**config.mk**
```make
export PLATFORM = asap7
export DESIGN_NAME = count_down_timer
export DESIGN_NICKNAME = d
export VERILOG_FILES = /design/src/rtl/count_down_timer.sv
export SDC_FILE = /design/constraint.sdc
export NUM_CORES = 1
export LEC_CHECK = 0
export BUFFER_PORTS_ARGS = -buffer_cell BUFx4_ASAP7_75t_R
export CORE_MARGIN = 1.5
export CORE_UTILIZATION = 59
export CORNER = BC
export DETAILED_ROUTE_END_ITERATION = 7
export GPL_TIMING_DRIVEN = 1
export PLACE_DENSITY = 0.84
export SLEW_MARGIN = 30
export SYNTH_ARGS = -nofsm -noshare
export SYNTH_HDL_FRONTEND = slang
export SYNTH_SLANG_ARGS = --single-unit
```
**constraint.sdc**
```tcl
# times in ps, capacitances in fF
create_clock -name clk -period 480 [get_ports clk]
set_clock_uncertainty 5 [all_clocks]
set_input_delay 96 -clock clk [delete_from_list [all_inputs] [get_ports clk]]
set_output_delay 96 -clock clk [all_outputs]
set_load 1 [all_outputs]
```
**src/rtl/count_down_timer.sv**
```systemverilog
// Loadable down-counter/timer with pause, done pulse and optional auto-reload.
// Counts to zero without wrapping; serves as an interval/timeout source.
module count_down_timer #(
  parameter int WIDTH       = 4,
  parameter bit AUTO_RELOAD = 1'b0
) (
  input  logic             clk,
  input  logic             reset,
  input  logic             load,
  input  logic [WIDTH-1:0] load_value,
  input  logic             start,
  input  logic             pause,
  output logic [WIDTH-1:0] out,
  output logic             busy,
  output logic             done
);

  typedef enum logic [1:0] {
    IDLE,
    RUN,
    PAUSED,
    DONE
  } state_e;

  localparam logic [WIDTH-1:0] ONE = WIDTH'(1);

  state_e           state_q, state_d;
  logic [WIDTH-1:0] cnt_q, cnt_d;
  logic [WIDTH-1:0] preset_q, preset_d;
  logic             done_q, done_d;

  always_comb begin
    state_d  = state_q;
    cnt_d    = cnt_q;
    preset_d = preset_q;
    done_d   = 1'b0;
    if (load) begin
      cnt_d    = load_value;
      preset_d = load_value;
      state_d  = IDLE;
    end else begin
      unique case (state_q)
        IDLE: begin
          if (start) begin
            if (cnt_q != '0) begin
              state_d = RUN;
            end else begin
              state_d = DONE;
              done_d  = 1'b1;
            end
          end
        end
        RUN: begin
          priority case (1'b1)
            pause: begin
              state_d = PAUSED;
            end
            (cnt_q > ONE): begin
              cnt_d = cnt_q - ONE;
            end
            (cnt_q == ONE): begin
              done_d = 1'b1;
              if (AUTO_RELOAD) begin
                cnt_d = preset_q;
              end else begin
                cnt_d   = '0;
                state_d = DONE;
              end
            end
            // a zero count cannot be running; park safely
            default: begin
              state_d = DONE;
            end
          endcase
        end
        PAUSED: begin
          if (!pause) begin
            state_d = RUN;
          end
        end
        DONE: begin
          if (start) begin
            if (preset_q != '0) begin
              cnt_d   = preset_q;
              state_d = RUN;
            end else begin
              done_d = 1'b1;
            end
          end
        end
        default: begin
          state_d = IDLE;
        end
      endcase
    end
  end

  always_ff @(posedge clk or negedge reset) begin
    if (!reset) begin
      state_q  <= IDLE;
      cnt_q    <= '0;
      preset_q <= '0;
      done_q   <= 1'b0;
    end else begin
      state_q  <= state_d;
      cnt_q    <= cnt_d;
      preset_q <= preset_d;
      done_q   <= done_d;
    end
  end

  assign out  = cnt_q;
  assign busy = (state_q == RUN) || (state_q == PAUSED);
  assign done = done_q;

endmodule

```
* Yosys cells after proc, flatten, opt, wreduce, memory -nomap -nowiden
Cells that the tools add are included.
** Word-level totals
- Flip-flop bits (word level) :: 11
- Input bits :: 9
- Output and inout bits :: 6
- Word-level logic and storage cells :: 49
** Operators by class
- Add/subtract/negate cells :: 1
- Magnitude comparators :: 1
- Eq/ne operators :: 11
- Mux-type cells :: 25
- Reductions and logical operators :: 7
** Operator list (number)
- 2-to-1 mux 4 bit :: 6
- 2-to-1 mux 2 bit :: 8
- != test 3 bit (second input constant) :: 5
- AND reduction 5 bit :: 2
- 2-to-1 mux 1 bit :: 8
- != test 4 bit (second input constant) :: 2
- one-hot mux 2 bit (4 select lines) :: 1
- one-hot mux 4 bit (2 select lines) :: 1
- nonzero test 4 bit :: 2
- == test 2 bit (second input constant) :: 2
- == test 4 x 1 -> 1 bit (second input constant) :: 1
- greater-than comparator 4 x 1 -> 1 bit (second input constant) :: 1
- subtractor 4 x 1 -> 4 bit (second input constant) :: 1
- one-hot mux 1 bit (3 select lines) :: 1
- nonzero test 3 bit :: 1
- == test 2 x 1 -> 1 bit (second input constant) :: 1
- logical NOT 2 bit :: 1
- logical OR 1 bit :: 1

* Depth between registers and ports, before layout
- Word-level depth :: 6
- Depth in mapped cells :: 7
- Mapped depth without buffers :: 5

* Worst setup path before layout
No wires, ideal clock.
- Path kind :: input to register
- From :: in pause
- To :: reg cnt_q[3] (netlist: out[3])
- Setup time :: 15.2 ps
- Data arrival time :: 191.6 ps
- Required time :: 459.8 ps
- Setup slack :: 268.3 ps
- Stages :: 5
- Path buffers :: 0
- Cell sequence :: INVx1 > NAND2x1 > AOI211x1 > OR3x4 > OAI21x1
** Between the ends
- Longest elaborated chain between the ends :: 2
** RTL lines
- start, declared :: line 12 : input logic pause,
- != test 3 bit (no source line)
- AND reduction 5 bit (no source line)
- end signal, assigned :: line 106 : cnt_q <= cnt_d;
- end, declared :: line 28 : logic [WIDTH-1:0] cnt_q, cnt_d;
Every way passes these cells.
A chain may end at the register's enable or synchronous reset.

* Final worst setup path
- From :: reg state_q[1]
- To :: out busy
** Between the ends
- Longest elaborated chain between the ends :: 2
- Elaborated cells on any way between the ends :: 3
- Those cells by class :: eq/ne (2); reduce/logical (1)
** RTL lines
- start, declared :: line 27 : state_e state_q, state_d;
- start signal, assigned :: line 105 : state_q <= state_d;
- == test 2 x 1 -> 1 bit or == test 2 bit (tied branches) :: line 113 : assign busy = (state_q == RUN) || (state_q == PAUSED);
- logical OR 1 bit (*) :: line 113
- end, declared :: line 14 : output logic busy,
Every way passes the cells marked *; elsewhere a longest branch is shown, timed or not.

==> reports/qor.json <==
{
  "sta": {
    "report.final.setup_viol": 0,
    "report.final.slew_viol_count": 0,
    "max_freq_mhz": 3870,
    "report.final.hold_viol_count": 0,
    "timing.final.crit_share_pct": 53.8,
    "worst_max_slew_margin_expressed_relative_to_the_limit_pct": 76.7,
    "rsz0062_at_grt": "no",
    "layout_setup_ws_ps": 222,
    "fin_setup_tns_ps": 0,
    "period_minus_slack_ps": 258,
    "worstMarginPinSlew_ps": 74.4
  },
  "yosys": {
    "yosysUniqueCellTypes": 28,
    "synth.cells.most_frequent": "11 x DFFASRHQNx1_ASAP7_75t_R, 11 x INVx1_ASAP7_75t_R, 6 x AO21x1_ASAP7_75t_R, 6 x NAND2x1_ASAP7_75t_R, 5 x OAI21x1_ASAP7_75t_R",
    "synth_top_cell_by_area": "DFFASRHQNx1_ASAP7_75t_R",
    "synth_sequential_area_ratio_pct": 36.3,
    "yosysTopAreaCellShare_pct": 36.3,
    "ys_seq_elements": 11,
    "netlist_instances": 80,
    "syn_area_um2": 11.5,
    "syn-mean-instance-area_um2": 0.144,
    "yosys_most_used_dff": "DFFASRHQNx1_ASAP7_75t_R",
    "async_reset_ff_share_pct": 100,
    "yosysWarningCount": 1,
    "ys_top_cells_by_area": "DFFASRHQNx1_ASAP7_75t_R 36%, OAI21x1_ASAP7_75t_R 5.1%, AO21x1_ASAP7_75t_R 4.6%"
  },
  "placed_design": {
    "placed_instance_count": 129,
    "placed_area_um2": 13.7,
    "detailedPlacementHpwl_um": 168,
    "buffer_ports.inserted": 14,
    "routabilityCongestion": 0.517,
    "place_ws_ps": 242
  },
  "run": {
    "max-cap-violations": 0
  },
  "setup_path": {
    "worstPathArrival_ps": 157,
    "worst_setup_path_end_kind": "output port",
    "setup.worst_path.class": "reg -> out",
    "number_of_cells_traversed_by_the_worst_register_to_register_path": 5,
    "required_ps": 379,
    "critical_path.startpoint_type": "register",
    "critical_path_peak_fanout": 9
  },
  "floorplanning": {
    "boundaryPins": 15,
    "die-area_um2": 54.9,
    "core_um2": 17.7,
    "std_cell_rows": 15,
    "initial_core_util_pct": 64.9,
    "die_y_um": 7.41,
    "chip_width_um": 7.41
  },
  "cells_and_area": {
    "stdcell_area_um2": 14.2,
    "layout.cells.non_filler": 133,
    "design.final.nets": 113,
    "num_antenna_cells": 0,
    "layout-area-overhead-vs-synth_pct": 23.4,
    "fraction_of_layout_instances_using_a_drive_strength_above_1_pct": 31.1,
    "num-fill-cells": 94
  },
  "clocking": {
    "clock-sinks": 11,
    "tritoncts": "done",
    "ctsLongestPathBuffers": 2,
    "cts_buffers": 3,
    "number_of_gates_resized_after_cts": 0,
    "clk_pin_slew_ps": 19,
    "quantity_of_hold_fixing_buffers_added_after_cts": 0,
    "cts_max_level": 1,
    "clk-insertion-delay-late_ps": 31,
    "cts_root_buffer": "BUFx2_ASAP7_75t_R",
    "postCtsSetupBuffers": 0
  },
  "power_and_ir_drop": {
    "power.leakage_nw": 6.73,
    "power.share.switching_pct": 39.4,
    "logic_gate_share_of_total_power_pct": 47.8,
    "cellInternalPower_mw": 0.102,
    "p_clk_share_pct": 21.1,
    "net-switching-power_mw": 0.0666,
    "p_per_area_nw_per_um2": 11900,
    "power.sequential.fraction_pct": 31.1,
    "vdd.ir_drop.worst_v": 0.00381
  },
  "route": {
    "dr.pass1.iters": 2,
    "detail_route.drc_violations": 0,
    "route.final.wire_length_um": 233,
    "drt_iter0_drc": 22,
    "route.detailed.vias_per_inst": 6.72,
    "route.antenna.remaining_nets": 0,
    "route.vias.total": 894,
    "post_drt_wl_per_cell_um": 1.75
  },
  "global_route": {
    "grt_overflow_total": 0,
    "global_route.usage.total_pct": 5.48,
    "number_of_global_route_vias_before_repair": 810,
    "global_route_wire_length_before_repair_um": 397,
    "pin_count_of_the_biggest_net_entering_global_routing": 21
  },
  "worst_hold_path": {
    "min_path_cells": 1,
    "type_of_the_tightest_min_delay_check": "reg -> reg"
  },
  "run_status": {
    "status": "completed"
  }
}
## worst max-delay path, cell delays in order, from the launching register on
cell and delay, ps:
DFFASRHQNx1_ASAP7_75t_R 72, XOR2x2_ASAP7_75t_R 37, BUFx4_ASAP7_75t_R 17
## per-stage QoR
stage | utilization [%] | power [mW] | hold slack, ps
finish | 80.0 | 0.169 | 37.5
global route | 80.0 | 0.174 | 40.4
CTS | 80.0 | 0.168 | 37.7
detailed placement | 77.4 | 0.133 | 37.4
global placement | 77.4 | 0.132 | 37.5
floorplan | - | 0.117 | 34.3
## flip-flops by register name (all words and copies together), names as in the netlist
register  count
out           4
preset_q      4
state_q       2
done          1
## per-layer routing
metal / GRT usage (%) / wire [um]
M2: 12.8 / 85
M3: 9.58 / 104
M4: 1.39 / 29
M5: 3.19 / 13
M6: 0 / 0
M7: 0 / 0
## final timing paths
kind	start	end	slack (ps)
max in group asynchronous	reset	state_q[1]	397
max	state_q[1]	busy	222
min	preset_q[3]	preset_q[3]	37
min in group asynchronous	reset	preset_q[1]	58
min reg2reg	preset_q[3]	preset_q[3]	37
max reg2reg	state_q[1]	out[2]	255
## logic make-up after synthesis
family | count (synthesis) | synth area share [%]
AND/OR/NAND/NOR | 24 | 24.1
other | 1 | 0.381
flip-flops | 11 | 36.3
buffers and inverters | 16 | 8.63
XOR/XNOR | 1 | 1.40
AO/OA/AOI/OAI | 27 | 29.2
## area by class of cell
type | count | area, um2 | area share (%)
flip-flops and latches | 11 | 4.17 | 29.4
well taps | 30 | 0.875 | 6.17
tie cells | 11 | 0.481 | 3.40
repair buffers | 14 | 1.43 | 10.1
inverters | 11 | 0.481 | 3.40
multi-input cells | 52 | 6.28 | 44.3
clock buffers | 4 | 0.452 | 3.19
## power groups by stage
stage                     registers (mW)  clock network, mW  logic (mW)
after CTS                         0.0523             0.0353      0.0805
after detailed placement          0.0528                  0      0.0799
after global placement            0.0529                  0      0.0791
after global routing              0.0530             0.0365      0.0844
after floorplan                   0.0468                  0      0.0704
final                             0.0525             0.0356      0.0806
## cell usage in the layout (no fill, tap or decap), drive strengths merged, types with 2 or more instances in the layout
cell type and instances:
NAND2 6, OA21 2, OR2 2, NAND3 3, NOR2 5, INV 11
AO222 2, TIEHI 11, AO32 3, DFFASRHQN 11, AOI21 3, BUF 18
OR3 2, OAI21 5, AND3 2, AOI211 3, AO21 6
Note: power is estimated with default switching activity, not from simulation.
